Note: the PDK is modified. The flow below ran on IHP SG13G2 with a modified .lib file, in which the cells' delays, pin capacitances and power were randomly rescaled. The results are therefore not those of the original IHP SG13G2. The other PDK files (.lef, .gds, wire RC) are unchanged.

### src/rtl/op_dispatch_sequencer.sv
// Command FIFO plus issue FSM feeding the ALU stage: each queued {op, count}
// is driven on op_code for count consecutive cycles, back-to-back without bubbles.
module op_dispatch_sequencer #(
  parameter int DEPTH = 4,
  parameter int CNT_W = 4
) (
  input  logic                     clk,
  input  logic                     reset_n,
  input  logic                     cmd_valid,
  output logic                     cmd_ready,
  input  logic [2:0]               cmd_op,
  input  logic [CNT_W-1:0]         cmd_count,
  input  logic                     flush,
  output logic [2:0]               op_code,
  output logic                     op_valid,
  output logic                     busy,
  output logic [$clog2(DEPTH):0]   fifo_level,
  output logic                     err_drop
);
  localparam int AW = $clog2(DEPTH);
  localparam int LW = AW + 1;

  typedef enum logic {IDLE, ISSUE} state_t;
  typedef struct packed {
    logic [2:0]       op;
    logic [CNT_W-1:0] cnt;
  } cmd_t;

  cmd_t             mem_q [DEPTH];
  logic [AW-1:0]    wr_ptr_q, rd_ptr_q;
  logic [LW-1:0]    level_q, level_d;
  state_t           state_q;
  logic [2:0]       op_reg_q;
  logic [CNT_W-1:0] cnt_q;
  logic [2:0]       op_code_q;
  logic             op_valid_q, err_drop_q;

  logic accept, legal, push, drop, pop, last_beat;
  cmd_t head;

  assign cmd_ready = (level_q < LW'(DEPTH));
  assign legal     = (cmd_op != 3'b111) && (cmd_count != '0);
  assign accept    = cmd_valid && cmd_ready && !flush;
  assign push      = accept && legal;
  assign drop      = accept && !legal;
  assign last_beat = (state_q == ISSUE) && (cnt_q == CNT_W'(1));
  // Pop on the last beat too, so the next op follows with no idle cycle.
  assign pop       = !flush && (level_q != '0) && ((state_q == IDLE) || last_beat);
  assign head      = mem_q[rd_ptr_q];
  assign level_d   = level_q + LW'(push) - LW'(pop);

  assign op_code    = op_code_q;
  assign op_valid   = op_valid_q;
  assign err_drop   = err_drop_q;
  assign fifo_level = level_q;
  assign busy       = (state_q == ISSUE) || (level_q != '0);

  always_ff @(posedge clk) begin
    if (push) mem_q[wr_ptr_q] <= '{op: cmd_op, cnt: cmd_count};
  end

  always_ff @(posedge clk or negedge reset_n) begin
    if (!reset_n) begin
      wr_ptr_q <= '0;
      rd_ptr_q <= '0;
      level_q  <= '0;
    end else if (flush) begin
      wr_ptr_q <= '0;
      rd_ptr_q <= '0;
      level_q  <= '0;
    end else begin
      if (push) wr_ptr_q <= wr_ptr_q + AW'(1);
      if (pop)  rd_ptr_q <= rd_ptr_q + AW'(1);
      level_q <= level_d;
    end
  end

  always_ff @(posedge clk or negedge reset_n) begin
    if (!reset_n) begin
      state_q    <= IDLE;
      op_reg_q   <= 3'b000;
      cnt_q      <= '0;
      op_code_q  <= 3'b000;
      op_valid_q <= 1'b0;
      err_drop_q <= 1'b0;
    end else begin
      err_drop_q <= drop;
      if (flush) begin
        state_q    <= IDLE;
        cnt_q      <= '0;
        op_code_q  <= 3'b000;
        op_valid_q <= 1'b0;
      end else begin
        case (state_q)
          IDLE: begin
            op_valid_q <= 1'b0;
            op_code_q  <= 3'b000;
            if (pop) begin
              op_reg_q <= head.op;
              cnt_q    <= head.cnt;
              state_q  <= ISSUE;
            end
          end
          ISSUE: begin
            op_valid_q <= 1'b1;
            op_code_q  <= op_reg_q;
            if (last_beat) begin
              if (pop) begin
                op_reg_q <= head.op;
                cnt_q    <= head.cnt;
              end else begin
                cnt_q   <= '0;
                state_q <= IDLE;
              end
            end else begin
              cnt_q <= cnt_q - CNT_W'(1);
            end
          end
          default: state_q <= IDLE;
        endcase
      end
    end
  end
endmodule

### config.mk
export PLATFORM = ihp-sg13g2
export DESIGN_NAME = op_dispatch_sequencer
export DESIGN_NICKNAME = d
export VERILOG_FILES = /design/src/rtl/op_dispatch_sequencer.sv
export SDC_FILE = /design/constraint.sdc
export NUM_CORES = 1
export LEC_CHECK = 0
export BUFFER_PORTS_ARGS = -buffer_cell sg13g2_buf_2
export CORE_UTILIZATION = 55
export CTS_CLUSTER_DIAMETER = 200
export CTS_CLUSTER_SIZE = 8
export DETAILED_ROUTE_END_ITERATION = 10
export HOLD_SLACK_MARGIN = 0.03
export LIB_FILES = /design/modified/sg13g2_stdcell_typ_1p20V_25C.lib
export PLACE_DENSITY = 0.78
export REMOVE_ABC_BUFFERS = 1
export SLEW_MARGIN = 5
export SYNTH_ARGS = -nofsm -noshare
export SYNTH_HDL_FRONTEND = slang
export SYNTH_SLANG_ARGS = --single-unit
export TNS_END_PERCENT = 50
### constraint.sdc
create_clock -name clk -period 5.3 [get_ports clk]
set_input_delay 1.325 -clock clk [delete_from_list [all_inputs] [get_ports clk]]
set_output_delay 1.325 -clock clk [all_outputs]
set_load 0.02 [all_outputs]
### ihp-sg13g2_excerpts/config.mk
# From ihp-sg13g2/config.mk (excerpt)
# The design's config.mk overrides what is set with ?=.
export DONT_USE_CELLS += \
sg13g2_lgcp_1 \
sg13g2_sighold \
sg13g2_slgcp_1 \
sg13g2_dfrbp_2
export MIN_ROUTING_LAYER    ?= Metal2
export MAX_ROUTING_LAYER    ?= Metal5
### ihp-sg13g2_excerpts/tech.lef
# From ihp-sg13g2/lef/sg13g2_tech.lef (excerpt)
LAYER Metal2
  TYPE ROUTING ;
  DIRECTION VERTICAL ;
  PITCH 0.48 ;
  WIDTH 0.20 ;
END Metal2
LAYER Metal3
  TYPE ROUTING ;
  DIRECTION HORIZONTAL ;
  PITCH 0.42 ;
  WIDTH 0.20 ;
END Metal3
LAYER Metal4
  TYPE ROUTING ;
  DIRECTION VERTICAL ;
  PITCH 0.48 ;
  WIDTH 0.20 ;
END Metal4
LAYER Metal5
  TYPE ROUTING ;
  DIRECTION HORIZONTAL ;
  PITCH 0.42 ;
  WIDTH 0.20 ;
END Metal5
# From ihp-sg13g2/lef/sg13g2_stdcell.lef (excerpt)
SITE CoreSite
  CLASS CORE ;
  SIZE 0.48 BY 3.78 ;
END CoreSite
### ihp-sg13g2_excerpts/setRC.tcl
# From ihp-sg13g2/setRC.tcl (excerpt)
# kohm/um and pF/um, for estimates until the routed wires are extracted.
set_layer_rc -layer Metal2 -resistance 2.53519E-03 -capacitance 1.69121E-04
set_layer_rc -layer Metal3 -resistance 1.54329E-03 -capacitance 1.82832E-04
set_layer_rc -layer Metal4 -resistance 6.31424E-04 -capacitance 1.66454E-04
set_layer_rc -layer Metal5 -resistance 6.84051E-04 -capacitance 8.57431E-05
set_wire_rc -signal -resistance 2.07259E-03 -capacitance 1.73072E-04
set_wire_rc -clock -resistance 2.48603E-03 -capacitance 1.44812E-04
### ihp-sg13g2_excerpts/modified/cells.lib
/* Modified .lib (not the original IHP SG13G2 values) */
/* An excerpt, not the whole library; the values are the modified ones that the flow read. It holds,
   for a selection of cell families, the type with the most instances after synthesis of the first
   run. Some cells of the worst setup path after synthesis of the first run are included. Some of
   that path's arcs have their delay table, with only the index points near the path's slews and
   loads. Where several tables fit an arc's edges, the slowest sets its delay; tables that set no
   delay on this path are left out. Further tables are examples, with their first few index points
   only. Other cells, attributes and tables are omitted. */
/* /design/modified/sg13g2_stdcell_typ_1p20V_25C.lib (modified) */
library (sg13g2_stdcell_typ_1p20V_25C) {
  delay_model : table_lookup;
  capacitive_load_unit (1,pf);
  leakage_power_unit : "1pW";
  time_unit : "1ns";
  voltage_unit : "1V";
  nom_voltage : 1.2;
  power_lut_template (POWER_7x7ds1) {
    variable_1 : input_transition_time;
    variable_2 : total_output_net_capacitance;
  }
  lu_table_template (TIMING_DELAY_7x7ds1) {
    variable_1 : input_net_transition;
    variable_2 : total_output_net_capacitance;
  }
  power_lut_template (passive_POWER_7x1ds1) {
    variable_1 : input_transition_time;
  }
  cell (sg13g2_a21oi_1) {
    area : 9.072;
    cell_leakage_power : 141.951;
    pin (Y) {
      direction : "output";
      function : "!((A1*A2)+B1)";
      timing () {
        related_pin : "A1";
        timing_sense : negative_unate;
        timing_type : combinational;
        cell_rise (TIMING_DELAY_7x7ds1) {
          index_1 ("0.0186, 0.0966");
          index_2 ("0.001, 0.0234");
          values ( \
            "0.0440956, 0.167981", \
            "0.0682889, 0.198492" \
          );
        }
      }
    }
    pin (A1) {
      direction : "input";
      capacitance : 0.00352629;
    }
    pin (A2) {
      direction : "input";
      capacitance : 0.0035679;
    }
    pin (B1) {
      direction : "input";
      capacitance : 0.0033676;
    }
  }
  cell (sg13g2_and2_1) {
    area : 9.072;
    cell_leakage_power : 170.636;
    pin (X) {
      direction : "output";
      function : "(A*B)";
      timing () {
        related_pin : "A";
        timing_sense : positive_unate;
        timing_type : combinational;
        cell_rise (TIMING_DELAY_7x7ds1) {
          index_1 ("0.0186, 0.0966");
          index_2 ("0.001, 0.0234, 0.039");
          values ( \
            "0.0815459, 0.166151, 0.219906", \
            "0.121139, 0.206941, 0.260603" \
          );
        }
      }
    }
    pin (A) {
      direction : "input";
      capacitance : 0.00277139;
    }
    pin (B) {
      direction : "input";
      capacitance : 0.00276437;
    }
  }
  cell (sg13g2_buf_2) {
    area : 9.072;
    cell_leakage_power : 172.468;
    pin (X) {
      direction : "output";
      function : "A";
    }
    pin (A) {
      direction : "input";
      capacitance : 0.00309073;
    }
  }
  cell (sg13g2_buf_8) {
    area : 23.5872;
    pin (X) {
      direction : "output";
      function : "A";
      timing () {
        related_pin : "A";
        timing_sense : positive_unate;
        timing_type : combinational;
        cell_fall (TIMING_DELAY_7x7ds1) {
          index_1 ("0.0186, 0.0966");
          index_2 ("0.001, 0.1872, 0.312");
          values ( \
            "0.0869963, 0.177446, 0.226737", \
            "0.138273, 0.230392, 0.279766" \
          );
        }
      }
    }
    pin (A) {
      direction : "input";
      capacitance : 0.0101076;
    }
  }
  cell (sg13g2_dfrbpq_1) {
    area : 48.9888;
    cell_leakage_power : 872.982;
    pin (Q) {
      direction : "output";
      function : "IQ";
      timing () {
        related_pin : "CLK";
        timing_sense : non_unate;
        timing_type : rising_edge;
        cell_rise (TIMING_DELAY_7x7ds1) {
          index_1 ("0.0186, 0.0966, 0.174");
          index_2 ("0.001, 0.0234, 0.039");
          values ( \
            "0.179759, 0.254789, 0.304603", \
            "0.222965, 0.298657, 0.348604", \
            "0.252485, 0.328037, 0.377972" \
          );
        }
      }
    }
    pin (CLK) {
      direction : "input";
      capacitance : 0.00354519;
      internal_power () {
        rise_power (passive_POWER_7x1ds1) {
          index_1 ("0.0186, 0.0966");
          values ( \
            "0.0118201, 0.0114067" \
          );
        }
      }
    }
    pin (D) {
      direction : "input";
      capacitance : 0.00181711;
    }
    pin (RESET_B) {
      direction : "input";
      capacitance : 0.00651092;
    }
    ff (IQ,IQN) {
      clear : "RESET_B'";
      clocked_on : "CLK";
      next_state : "D";
    }
  }
  cell (sg13g2_inv_1) {
    area : 5.4432;
    cell_leakage_power : 90.7246;
    pin (Y) {
      direction : "output";
      function : "!(A)";
    }
    pin (A) {
      direction : "input";
      capacitance : 0.00358431;
    }
  }
  cell (sg13g2_inv_2) {
    area : 7.2576;
    pin (Y) {
      direction : "output";
      function : "!(A)";
      timing () {
        related_pin : "A";
        timing_sense : negative_unate;
        timing_type : combinational;
        cell_fall (TIMING_DELAY_7x7ds1) {
          index_1 ("0.174, 0.3294, 0.6408");
          index_2 ("0.001, 0.0468, 0.078");
          values ( \
            "0.0455399, 0.160261, 0.207349", \
            "0.0571688, 0.213989, 0.274554", \
            "0.0729242, 0.293387, 0.375648" \
          );
        }
      }
    }
    pin (A) {
      direction : "input";
      capacitance : 0.0070936;
    }
  }
  cell (sg13g2_mux2_1) {
    area : 18.144;
    cell_leakage_power : 256.193;
    pin (X) {
      direction : "output";
      function : "(!S*A0)+(S*A1)";
      timing () {
        related_pin : "S";
        timing_sense : negative_unate;
        timing_type : combinational;
        when : "(A0 * !A1)";
        cell_fall (TIMING_DELAY_7x7ds1) {
          index_1 ("0.174, 0.3294, 0.6408");
          index_2 ("0.001, 0.0234");
          values ( \
            "0.228054, 0.305801", \
            "0.264063, 0.34192", \
            "0.316732, 0.394618" \
          );
        }
      }
      internal_power () {
        related_pin : "S";
        rise_power (POWER_7x7ds1) {
          index_1 ("0.0186, 0.0966");
          index_2 ("0.001, 0.0234");
          values ( \
            "0.00907677, 0.00945737", \
            "0.00898543, 0.00934673" \
          );
        }
      }
    }
    pin (A0) {
      direction : "input";
      capacitance : 0.00336447;
    }
    pin (A1) {
      direction : "input";
      capacitance : 0.00349038;
    }
    pin (S) {
      direction : "input";
      capacitance : 0.00611088;
    }
  }
  cell (sg13g2_nand2_1) {
    area : 7.2576;
    cell_leakage_power : 137.305;
    pin (Y) {
      direction : "output";
      function : "!(A*B)";
      timing () {
        related_pin : "A";
        timing_sense : negative_unate;
        timing_type : combinational;
        cell_rise (TIMING_DELAY_7x7ds1) {
          index_1 ("0.0186, 0.0966");
          index_2 ("0.001, 0.0234, 0.039");
          values ( \
            "0.0220365, 0.0842545, 0.126193", \
            "0.0423944, 0.125628, 0.169062" \
          );
        }
      }
    }
    pin (A) {
      direction : "input";
      capacitance : 0.00245304;
    }
    pin (B) {
      direction : "input";
      capacitance : 0.0025314;
    }
  }
  cell (sg13g2_nor2_1) {
    area : 7.2576;
    cell_leakage_power : 114.434;
    pin (Y) {
      direction : "output";
      function : "!(A+B)";
      internal_power () {
        related_pin : "B";
        rise_power (POWER_7x7ds1) {
          index_1 ("0.0186, 0.0966, 0.174");
          index_2 ("0.001, 0.0234, 0.039");
          values ( \
            "0.00416524, 0.0049443, 0.00494898", \
            "0.00400969, 0.00447199, 0.00453822", \
            "0.00429702, 0.00443075, 0.00446625" \
          );
        }
      }
    }
    pin (A) {
      direction : "input";
      capacitance : 0.00352719;
    }
    pin (B) {
      direction : "input";
      capacitance : 0.00338611;
    }
  }
  cell (sg13g2_nor4_2) {
    area : 21.7728;
    pin (Y) {
      direction : "output";
      function : "!(A+B+C+D)";
      timing () {
        related_pin : "A";
        timing_sense : negative_unate;
        timing_type : combinational;
        cell_rise (TIMING_DELAY_7x7ds1) {
          index_1 ("0.0186, 0.0966");
          index_2 ("0.001, 0.0468");
          values ( \
            "0.135669, 0.471059", \
            "0.166725, 0.502786" \
          );
        }
      }
    }
    pin (A) {
      direction : "input";
      capacitance : 0.0066803;
    }
    pin (B) {
      direction : "input";
      capacitance : 0.00663191;
    }
    pin (C) {
      direction : "input";
      capacitance : 0.00657959;
    }
    pin (D) {
      direction : "input";
      capacitance : 0.00641941;
    }
  }
  cell (sg13g2_o21ai_1) {
    area : 9.072;
    cell_leakage_power : 252.014;
    pin (Y) {
      direction : "output";
      function : "!((A1+A2)*B1)";
      timing () {
        related_pin : "A1";
        timing_sense : negative_unate;
        timing_type : combinational;
        cell_rise (TIMING_DELAY_7x7ds1) {
          index_1 ("0.0186, 0.0966");
          index_2 ("0.001, 0.0234, 0.039");
          values ( \
            "0.0641678, 0.214682, 0.317745", \
            "0.0915344, 0.245791, 0.349125" \
          );
        }
      }
    }
    pin (A1) {
      direction : "input";
      capacitance : 0.00374242;
    }
    pin (A2) {
      direction : "input";
      capacitance : 0.00370807;
    }
    pin (B1) {
      direction : "input";
      capacitance : 0.00356269;
    }
  }
  cell (sg13g2_or2_1) {
    area : 9.072;
    cell_leakage_power : 147.066;
    pin (X) {
      direction : "output";
      function : "(A+B)";
      timing () {
        related_pin : "A";
        timing_sense : positive_unate;
        timing_type : combinational;
        cell_rise (TIMING_DELAY_7x7ds1) {
          index_1 ("0.0186, 0.0966");
          index_2 ("0.001, 0.0234, 0.039");
          values ( \
            "0.0580577, 0.126011, 0.170747", \
            "0.0963363, 0.164829, 0.209619" \
          );
        }
      }
    }
    pin (A) {
      direction : "input";
      capacitance : 0.00234531;
    }
    pin (B) {
      direction : "input";
      capacitance : 0.00218226;
    }
  }
  cell (sg13g2_tiehi) {
    area : 7.2576;
    cell_leakage_power : 66.1954;
    pin (L_HI) {
      direction : "output";
      function : "1";
    }
  }
  cell (sg13g2_xnor2_1) {
    area : 14.5152;
    cell_leakage_power : 237.616;
    pin (Y) {
      direction : "output";
      function : "!(A^B)";
      timing () {
        related_pin : "A";
        timing_sense : non_unate;
        timing_type : combinational;
        cell_rise (TIMING_DELAY_7x7ds1) {
          index_1 ("0.0186, 0.0966");
          index_2 ("0.001, 0.0234");
          values ( \
            "0.0527642, 0.180823", \
            "0.0794797, 0.212026" \
          );
        }
      }
    }
    pin (A) {
      direction : "input";
      capacitance : 0.00584666;
    }
    pin (B) {
      direction : "input";
      capacitance : 0.00529184;
    }
  }
}
(results with the modified .lib)
Use of the excerpt's cells after synthesis of the first run --
Instances and area:
- dfrbpq_1 | number 48, area 2351.5 um2
- mux2_1 | number 31, area 562.5 um2
- nor2_1 | number 12, area 87.1 um2
- inv_1 | number 6, area 32.7 um2
- and2_1 | number 5, area 45.4 um2
- o21ai_1 | number 5, area 45.4 um2
- xnor2_1 | number 4, area 58.1 um2
- a21oi_1 | number 4, area 36.3 um2
- nand2_1 | number 4, area 29.0 um2
- buf_2 | number 3, area 27.2 um2
- or2_1 | number 2, area 18.1 um2
- buf_8 | number 1, area 23.6 um2
- nor4_2 | number 1, area 21.8 um2
- inv_2 | number 1, area 7.3 um2
- tiehi | number 1, area 7.3 um2
- other types (15) | number 34, area 578.7 um2
- all cells | number 162, area 3931.7 um2

Slew, load and delay along the worst setup path after synthesis of the first run --
OpenSTA, ideal clock, no wires.
Launch: path type input-to-reg, input arrival 1.3250 ns
Arcs:
- buf_8 | timing arc A->X, edge in and out fall->fall, slew at the input 0.0000 ns, fanout 7, load 0.0303 pF, cell delay 0.0889 ns
- nor4_2 | timing arc A->Y, edge in and out fall->rise, slew at the input 0.0363 ns, fanout 8, load 0.0322 pF, cell delay 0.3717 ns
- inv_2 | timing arc A->Y, edge in and out rise->fall, slew at the input 0.3987 ns, fanout 1, load 0.0063 pF, cell delay 0.0803 ns
- nor3_2 | timing arc C->Y, edge in and out fall->rise, slew at the input 0.0678 ns, fanout 7, load 0.0432 pF, cell delay 0.3114 ns
- mux2_1 | timing arc S->X, edge in and out rise->fall, slew at the input 0.3665 ns, fanout 1, load 0.0018 pF, cell delay 0.2732 ns
End of the path: data arrival time 2.4506 ns, required time 5.1570 ns, path slack 2.7064 ns

(results with the modified .lib)
==> results of run 1 <==
[flip-flops by register name (all words and copies together) (netlist names)]
register / count
mem_q: 28
cnt_q: 4
fifo_level: 3
op_code: 3
op_reg_q: 3
rd_ptr_q: 2
wr_ptr_q: 2
err_drop: 1
op_valid: 1
state_q: 1
[metal layers]
metal,wire [µm],track usage
Metal5,0,0
Metal4,88,0
Metal3,2530,0.0896
Metal2,3280,0.169
[kinds of logic (layout without fill, tap and decap cells)]
group	after synthesis	count (layout)	synth area share
DFF	48	48	0.598
buffers and inverters	14	41	0.0305
xor gates and xnor gates	6	6	0.0222
AOI/OAI and AO/OA	16	16	0.0434
muxes	38	38	0.211
other	1	28	0.00185
and+or+nand+nor	39	39	0.0932
[synth_stat cells]
| master | count |
|---|---|
| xor2_1 | 2 |
| buf_2 | 3 |
| a21o_1 | 1 |
| mux2_1 | 31 |
| xnor2_1 | 4 |
| or2_1 | 2 |
| nor2_1 | 12 |
| mux4_1 | 7 |
| and2_1 | 5 |
| dfrbpq_1 | 48 |
| nand2_1 | 4 |
| nor2b_1 | 1 |
| nand2b_2 | 1 |
| a221oi_1 | 3 |
| nand3b_1 | 1 |
| buf_8 | 1 |
| buf_1 | 2 |
| inv_1 | 6 |
| nand3_1 | 2 |
| o21ai_1 | 5 |
| nor4_2 | 1 |
| nor3_2 | 2 |
| tiehi | 1 |
| and3_1 | 1 |
| nor3_1 | 6 |
| nor4_1 | 1 |
| buf_4 | 1 |
| inv_2 | 1 |
| a22oi_1 | 3 |
| a21oi_1 | 4 |
[per-stage QoR]
| stage | total power [W] | hold slack [ps] |
|---|---|---|
| finish | 0.00114 | 340 |
| CTS | 0.00114 | 339 |
| global placement | 0.000934 | 317 |
| floorplan | 0.000877 | 306 |
| detailed placement | 0.000945 | 319 |
| global route | 0.00118 | 347 |
[worst paths after layout]
kind / cells past startpoint / from / end / slack (ps)
worst max-delay path: 4 / fifo_level[2] / busy / 2360
worst min-delay path: 1 / op_reg_q[2] / op_code[2] / 340
worst max register to register: 4 / fifo_level[2] / mem_q[2][0] / 3360
worst min register to register: 1 / op_reg_q[2] / op_code[2] / 340
max in group asynchronous: 2 / reset_n / err_drop / 3530
min in group asynchronous: 1 / reset_n / op_code[1] / 1270
[power by group]
| group | switching (W) | total, W | internal (W) |
|---|---|---|---|
| Combinational | 0.0000967 | 0.000246 | 0.000150 |
| Sequential | 0.0000481 | 0.000689 | 0.000641 |
| Clock | 0.0000859 | 0.000205 | 0.000119 |
[cell type report]
| cell class | instances | area [µm²] | share of cell area |
|---|---|---|---|
| sequential | 48 | 2350 | 0.535 |
| inverter | 7 | 39.9 | 0.00908 |
| clock buffer | 9 | 131 | 0.0297 |
| multi-input combinational | 99 | 1450 | 0.331 |
| timing repair buffer | 25 | 218 | 0.0495 |
| tie | 28 | 203 | 0.0462 |
==> summary.txt, run 1 <==
Cells and area
  • Synthesis-to-layout area growth: 11.8%
  • Final net count: between 200 and 250
  • Fillers: 299
  • Non-Filler Instances: ~220
  • Commonest non-fill, non-tap cells in the layout: 48 x dfrbpq_1, 31 x mux2_1, 28 x tiehi, 20 x buf_2, 12 x nor2_1
  • Fin util: 0.659
  • Leading cell type in the layout, fill and taps excluded: dfrbpq_1
  • Layout cell share with drive strength beyond 1: 0.157
  • Finished Cell Area: 4400 µm²
  • Ant diodes: 0

Worst setup path
  • Setup CP Type: reg2out
  • CP Data Arrival Time: 1610 ps
  • CP cell instances: nor3_1 -> and2_1 -> inv_1 -> buf_2
  • Max stage delay on crit path: about 430 ps
  • Largest fanout on the critical path: 5
  • Worst path top cell family by delay: simple AND/OR/NAND/NOR gates
  • CP Buf/Inv Count: 2
  • Slowest-stage cell, CP: nor3_1
  • CP Capture Type: output pin
  • Worst Setup Start Kind: flip-flop
  • Required time of the critical path: about 4000 ps

Routing
  • Initial detailed-routing violation count: 102
  • Drt wl/cell: 27.3 µm
  • Post-route ant nets: 0
  • Via count: ~1300
  • DR vias/cell: a little over 6
  • Drt total wl: 5900 µm
  • DRT Pass-1 Iters: 4
  • DRC: 0

Die
  • Tapcells: 0
  • # rows: 21
  • Die Y: between 100 and 150 µm
  • I/O pins: 21
  • Die Area: approximately 14000 µm²
  • Core Area: 6670 µm²
  • Die W: roughly 120 µm
  • Initial core utilization: 0.590

GRT
  • First-pass GRT wire length: ~9500 µm
  • Vias in the first global route: around 1400
  • Total GRT Usage: 0.0622
  • Largest net degree at the start of global routing: 9
  • Grt total ovfl: 0
  • Initial antenna violation count: 0

Synthesis
  • Syn_area_per_cell: 24.3 µm²
  • Synth top area share: 0.598
  • Number of synthesized register bits: 48
  • Distinct cells, synth: 30
  • Seq/Total Area, Yosys: 0.598
  • Top cells by area in the synthesized netlist: dfrbpq_1 60%, mux2_1 14%, mux4_1 6.8%
  • Synthesized area: between 3000 and 4000 µm²
  • Area leader, netlist: dfrbpq_1
  • Gate Count Post-Synth: roughly 160
  • Synth warn: 1

Placed design
  • Buffers on Ports: 20
  • Placed Area: approximately 4300 µm²
  • DP Worst Slack: around 2300 ps
  • GPL Wtd Cong: 0.458
  • # placed instances: about 210
  • Dpl hpwl: between 4000 and 5000 µm

Timing
  • Fin crit share: 0.555
  • Period minus WS final: a little under 3000 ps
  • F_max: roughly 340 MHz
  • RSZ-0062 raised after global routing: no
  • Final setup TNS: 0 ps
  • Final max-slew violation count: 0
  • Clock skew: 7.21 ps
  • Relative slew slack: 0.774
  • Max-fanout violation count: 0
  • Hold Vio Cnt, Final: 0
  • Setup ws final: 2360 ps
  • Setup violators final: 0
  • Worst slew pin tran: approximately 570 ps

Hold path
  • Hold Crit Class: reg2reg

CTS
  • Worst skew pair latency: 360 ps
  • Clock Tree Root: buf_4
  • Cts hold-fix bufs: 0
  • CTS resizes: 0
  • Clk pin slew, worst setup/hold paths: ~70 ps
  • Inserted Clock Buffers: 9
  • Clk sinks: between 40 and 50
  • CTS Buffer Depth: 2
  • Setup Fix Bufs, Post-CTS: 0
  • CTS tree: done
  • H-tree depth: 3

Power and ir drop
  • P per Cell Area: 259 nW/µm²
  • Worst VDD drop: roughly 0.00087 V
  • Static Leak: slightly above 200 nW

Run status
  • Outcome: finished, final reports clean

Run
  • Max cap viols: 0
(Power assumes the default switching activity.)
==> inputs of run 2 (changes only) <==
- ABC_AREA: not set -> 1
- CORE_UTILIZATION: 55 -> 53
- PLACE_DENSITY: 0.78 -> 0.77
- clock period: 5.3 -> 2.6 ns (I/O delays scaled with it)
(results with the modified .lib)
==> summary.txt, run 2 <==
Synthesis
  • Post-synth top cells: 61 x nand2_1, 54 x o21ai_1, 48 x dfrbpq_1
  • Distinct cells, synth: 22
  • Seq/Total Area, Yosys: 0.553
  • Syn_area_per_cell: between 15 and 20 µm²
  • Post-synthesis xor/xnor area fraction: 0.00341
  • Mux cell area share after synthesis: 0.0128
  • Compound-Gate Fraction of Synth Area: 0.151
  • Synth warn: 1
  • Synth top area share: 0.553
  • Area leader, netlist: dfrbpq_1
  • Main combinational cell family by area after synthesis: simple AND/OR/NAND/NOR gates
  • Synthesized area: about 4300 µm²
  • Count leader, synth: nand2_1
  • Top cells by area in the synthesized netlist: dfrbpq_1 55%, o21ai_1 12%, nand2_1 10%
  • Number of synthesized register bits: 48
  • Gate Count Post-Synth: approximately 280
  • Simple-Gate Fraction of Synth Area: 0.200
  • Commonest register cell after synthesis: dfrbpq_1

CTS
  • CTS resizes: 0
  • Cts hold-fix bufs: 0
  • Worst skew pair latency: roughly 360 ps
  • Clk pin slew, worst setup/hold paths: around 70 ps
  • CTS Buffer Depth: 2
  • CTS tree: done
  • Clk sinks: 48
  • Setup Fix Bufs, Post-CTS: 0
  • H-tree depth: 3
  • Inserted Clock Buffers: 9
  • Clock Tree Root: buf_4

Placed design
  • Placed Area: 4580 µm²
  • # placed instances: 324
  • Dpl hpwl: between 5000 and 6000 µm
  • Buffers on Ports: 20
  • GPL Wtd Cong: between 0.4 and 0.5

Power and ir drop
  • Comb pwr share: 0.252
  • Internal power: a little under 0.002 W
  • Net Switching: approximately 0.00058 W
  • Switch share: 0.227
  • Worst VDD drop: between 0.003 and 0.004 V
  • Static Leak: between 200 and 300 nW
  • Clock share of power: 0.167
  • Sequential power share: 0.581
  • P per Cell Area: about 540 nW/µm²

Worst setup path
  • Max stage delay on crit path: 300 ps
  • Setup CP Type: reg2out
  • CP Capture Type: output pin
  • CP Data Arrival Time: ~1100 ps
  • Slowest-stage cell, CP: dfrbpq_1
  • Worst path top cell family by delay: flip-flops
  • CP Buf/Inv Count: 1
  • CP cell instances: nor2_1 -> nand3_1 -> buf_2
  • Worst Setup Start Kind: flip-flop
  • Largest fanout on the critical path: 5
  • Required time of the critical path: about 2000 ps

Routing
  • Via count: roughly 1800
  • Drt wl/cell: approximately 20 µm
  • Post-route ant nets: 0
  • DR vias/cell: 5.53
  • Initial detailed-routing violation count: 79
  • DRT Pass-1 Iters: 4
  • Drt total wl: 6530 µm
  • DRC: 0

GRT
  • Total GRT Usage: 0.0609
  • Vias in the first global route: ~1800
  • Grt total ovfl: 0
  • Initial antenna violation count: 0
  • First-pass GRT wire length: roughly 10000 µm
  • Largest net degree at the start of global routing: 9

Die
  • Die Y: between 100 and 150 µm
  • Die W: between 100 and 150 µm
  • I/O pins: 21
  • # rows: 23
  • Tapcells: 0
  • Core Area: about 7800 µm²
  • Initial core utilization: 0.548
  • Die Area: roughly 16000 µm²

Timing
  • Fin Hold WS: 323 ps
  • Final max-slew violation count: 0
  • F_max: between 500 and 600 MHz
  • RSZ-0062 raised after global routing: no
  • Relative slew slack: 0.859
  • Period minus WS final: ~1700 ps
  • Max-fanout violation count: 0
  • Final setup TNS: 0 ps
  • Hold Vio Cnt, Final: 0
  • Setup violators final: 0
  • Fin crit share: 0.664
  • Clock skew: ~6.8 ps
  • Worst slew pin tran: 354 ps

Cells and area
  • Largest reg by FF count: mem_q
  • Fin util: 0.608
  • Ant diodes: 0
  • Fillers: about 430
  • Synthesis-to-layout area growth: 10.9%
  • Leading cell type in the layout, fill and taps excluded: nand2_1
  • Non-Filler Instances: roughly 330
  • Commonest non-fill, non-tap cells in the layout: 61 x nand2_1, 54 x o21ai_1, 48 x dfrbpq_1, 35 x inv_1, 28 x tiehi
  • Max FFs per register: 28
  • Finished Cell Area: ~4700 µm²
  • Layout cell share with drive strength beyond 1: 0.111
  • Final net count: approximately 350
  • Largest regs: mem_q (28), cnt_q (4)

Run
  • Max cap viols: 0

Hold path
  • Hold Crit Class: reg2reg

Run status
  • Outcome: finished, final reports clean
[run 2: final timing paths]
| kind | from | end | slack (ps) | cells after the start |
|---|---|---|---|---|
| min in group asynchronous | reset_n | cnt_q[1] | 630 | 1 |
| min reg2reg | op_reg_q[2] | op_code[2] | 320 | 2 |
| min | op_reg_q[2] | op_code[2] | 320 | 2 |
| max reg2reg | fifo_level[2] | mem_q[2][6] | 1000 | 8 |
| max in group asynchronous | reset_n | op_code[0] | 1490 | 2 |
| max | fifo_level[2] | busy | 870 | 3 |
[run 2: layout make-up]
cell class | instances | area [µm²] | share of cell area
sequential | 48 | 2350 | 0.499
multi-input combinational | 180 | 1560 | 0.331
timing repair buffer | 30 | 254 | 0.0539
inverter | 38 | 216 | 0.0458
tie | 28 | 203 | 0.0431
clock buffer | 9 | 131 | 0.0277
[run 2: per-layer routing]
layer / vias up / wire length, µm / share of wire / GRT usage
Metal4: 0 / 170 / 0.026 / 0
Metal1: 1016 / - / - / -
Metal5: - / 0 / 0 / 0
Metal3: 28 / 2860 / 0.44 / 0.0951
Metal2: 799 / 3500 / 0.54 / 0.156
[run 2: power by group through the flow]
stage	clock (W)	combinational, W	sequential [W]
6_report	0.000422	0.000639	0.00147
5_1_grt	0.000464	0.000704	0.00149
4_1_cts	0.000430	0.000640	0.00148
3_5_place_dp	0	0.000638	0.00150
3_3_place_gp	0	0.000625	0.00149
2_1_floorplan	0	0.000460	0.00149
[run 2: stage by stage]
stage          power, W  setup WS [ps]
2_1_floorplan   0.00195           1010
3_3_place_gp    0.00212            644
3_5_place_dp    0.00214            569
4_1_cts         0.00255            848
5_1_grt         0.00266            757
6_report        0.00254            873
[run 2: cells by family (layout without fill, tap and decap cells)]
logic type	Yosys count	count (layout)
AOI/OAI and AO/OA	70	70
xor gates and xnor gates	1	1
buffers and inverters	48	77
DFF	48	48
muxes	3	3
other	1	28
and+or+nand+nor	106	106
[run 2: tightest hold or removal path, stage by stage (launching register included)]
cell	delay, ps
dfrbpq_1	220
nand2_1	40
inv_1	30
==> inputs of run 3 (changes only) <==
- clock period: 2.6 -> 1.5 ns (I/O delays scaled with it)
(results with the modified .lib)
==> summary.txt, run 3 (synthesized netlist as in run 2, its figures left out) <==
Placed design
  • GPL Wtd Cong: between 0.4 and 0.5
  • Buffers on Ports: 20
  • Placed Area: 4670 µm²
  • Dpl hpwl: between 5000 and 6000 µm
  • # placed instances: 333

CTS
  • CTS Buffer Depth: 2
  • Inserted Clock Buffers: 9
  • Clock Tree Root: buf_4
  • Worst skew pair latency: between 300 and 400 ps
  • CTS tree: done
  • Clk pin slew, worst setup/hold paths: ~70 ps
  • Cts hold-fix bufs: 0
  • Setup Fix Bufs, Post-CTS: 0
  • Clk sinks: 48
  • H-tree depth: 3

Power and ir drop
  • Overall power: roughly 0.0044 W
  • Static Leak: 257 nW
  • P per Cell Area: about 920 nW/µm²
  • Worst VDD drop: approximately 0.0095 V

Worst setup path
  • Setup CP Type: reg2out
  • Worst Setup Start Kind: flip-flop
  • Slowest-stage cell, CP: dfrbpq_2
  • Required time of the critical path: between 1000 and 1500 ps
  • Max stage delay on crit path: between 200 and 300 ps
  • CP Capture Type: output pin
  • CP cell instances: nor2_2 -> nand3_1 -> buf_2
  • Worst path top cell family by delay: flip-flops
  • CP Data Arrival Time: between 1000 and 1500 ps
  • Largest fanout on the critical path: 5
  • CP Buf/Inv Count: 1

Die
  • Die W: 125 µm
  • I/O pins: 21
  • Die Y: 125 µm
  • Initial core utilization: 0.548
  • # rows: 23
  • Die Area: approximately 16000 µm²
  • Tapcells: 0
  • Core Area: slightly below 8000 µm²

GRT
  • First-pass GRT wire length: between 10000 and 15000 µm
  • Metal2 Use GR: 0.168
  • Total GRT Usage: 0.0655
  • Busiest grt layer: Metal2
  • Largest net degree at the start of global routing: 9
  • Grt total ovfl: 0
  • GRT Metal3 Usage: 0.102
  • Grt Metal4 use: 0
  • Vias in the first global route: about 1900
  • Initial antenna violation count: 0

Cells and area
  • Max FFs per register: 28
  • Final net count: ~360
  • Fillers: a little over 400
  • Ant diodes: 0
  • Multi-input logic area: roughly 1600 µm²
  • Layout cell share with drive strength beyond 1: 0.137
  • Reg area: 2360 µm²
  • Largest reg by FF count: mem_q
  • Finished Cell Area: around 4800 µm²
  • Largest regs: mem_q (28), cnt_q (4)
  • Synthesis-to-layout area growth: 13.1%
  • Commonest non-fill, non-tap cells in the layout: 61 x nand2_1, 54 x o21ai_1, 46 x dfrbpq_1, 35 x inv_1, 28 x tiehi
  • Non-Filler Instances: 342
  • Leading cell type in the layout, fill and taps excluded: nand2_1

Timing
  • Hold Vio Cnt, Final: 0
  • RSZ-0062 raised after global routing: no
  • Fin Hold WS: 229 ps
  • F_max: just over 700 MHz
  • Period minus WS final: roughly 1400 ps
  • Clock skew: about 7 ps
  • Fin crit share: 0.937
  • Relative slew slack: 0.905
  • Max-fanout violation count: 0
  • Setup violators final: 0
  • Final max-slew violation count: 0
  • Worst slew pin tran: between 200 and 250 ps

Routing
  • Drt wl/cell: between 15 and 20 µm
  • Post-route ant nets: 0
  • Drt total wl: a little under 7000 µm
  • Initial detailed-routing violation count: 68
  • Via count: around 1900
  • DRT Pass-1 Iters: 4
  • DRC: 0
  • DR vias/cell: 5.58

Run
  • Max cap viols: 0

Hold path
  • Hold Crit Class: in2reg

Run status
  • Outcome: finished, final reports clean
## run 3: through the flow
step	TNS, ps	setup slack, ps	util
after floorplan	0	184	-
after global placement	0	37.6	0.601
final	0	94.2	0.619
after detailed placement	-7.06	-7.06	0.601
after global routing	0	3.07	0.619
after CTS	0	29.1	0.619
## run 3: worst min-delay path: stages
cell and delay [ps]:
buf_2 90, nand2_1 40, o21ai_1 40
## run 3: path summary, 6_finish.rpt
kind                                     from          end  slack [ps]  cells past startpoint
worst max-delay path            fifo_level[2]         busy          90                      3
worst min-delay path             cmd_count[0]  mem_q[3][0]         230                      3
worst max register to register  fifo_level[2]  mem_q[3][5]         160                     10
worst min register to register    op_reg_q[2]   op_code[2]         320                      2
max in group asynchronous             reset_n   op_code[1]         840                      2
min in group asynchronous             reset_n     cnt_q[1]         340                      1
## run 3: layer usage
metal	share of wire	vias up	wire, µm
Metal5	0.00029	-	2
Metal4	0.025	2	169
Metal3	0.43	47	2920
Metal2	0.55	819	3730
Metal1	-	1039	-
## run 3: layout make-up
cell class | instances | share of cell area
timing repair buffer | 39 | 0.0702
multi-input combinational | 180 | 0.325
tie | 28 | 0.0423
clock buffer | 9 | 0.0272
sequential | 48 | 0.490
inverter | 38 | 0.0449
## run 3: what timing repair did
| item | CTS | global route |
|---|---|---|
| endpoints found under the setup margin | 1 | 1 |
| pin swaps | 0 | 1 |
| gates resized for setup | 1 | 2 |
## run 3: where the power goes
part	switching, W	internal, W	total [W]
registers	0.000154	0.00240	0.00255
logic	0.000548	0.000599	0.00115
clock network	0.000314	0.000421	0.000735
total	0.00102	0.00342	0.00443
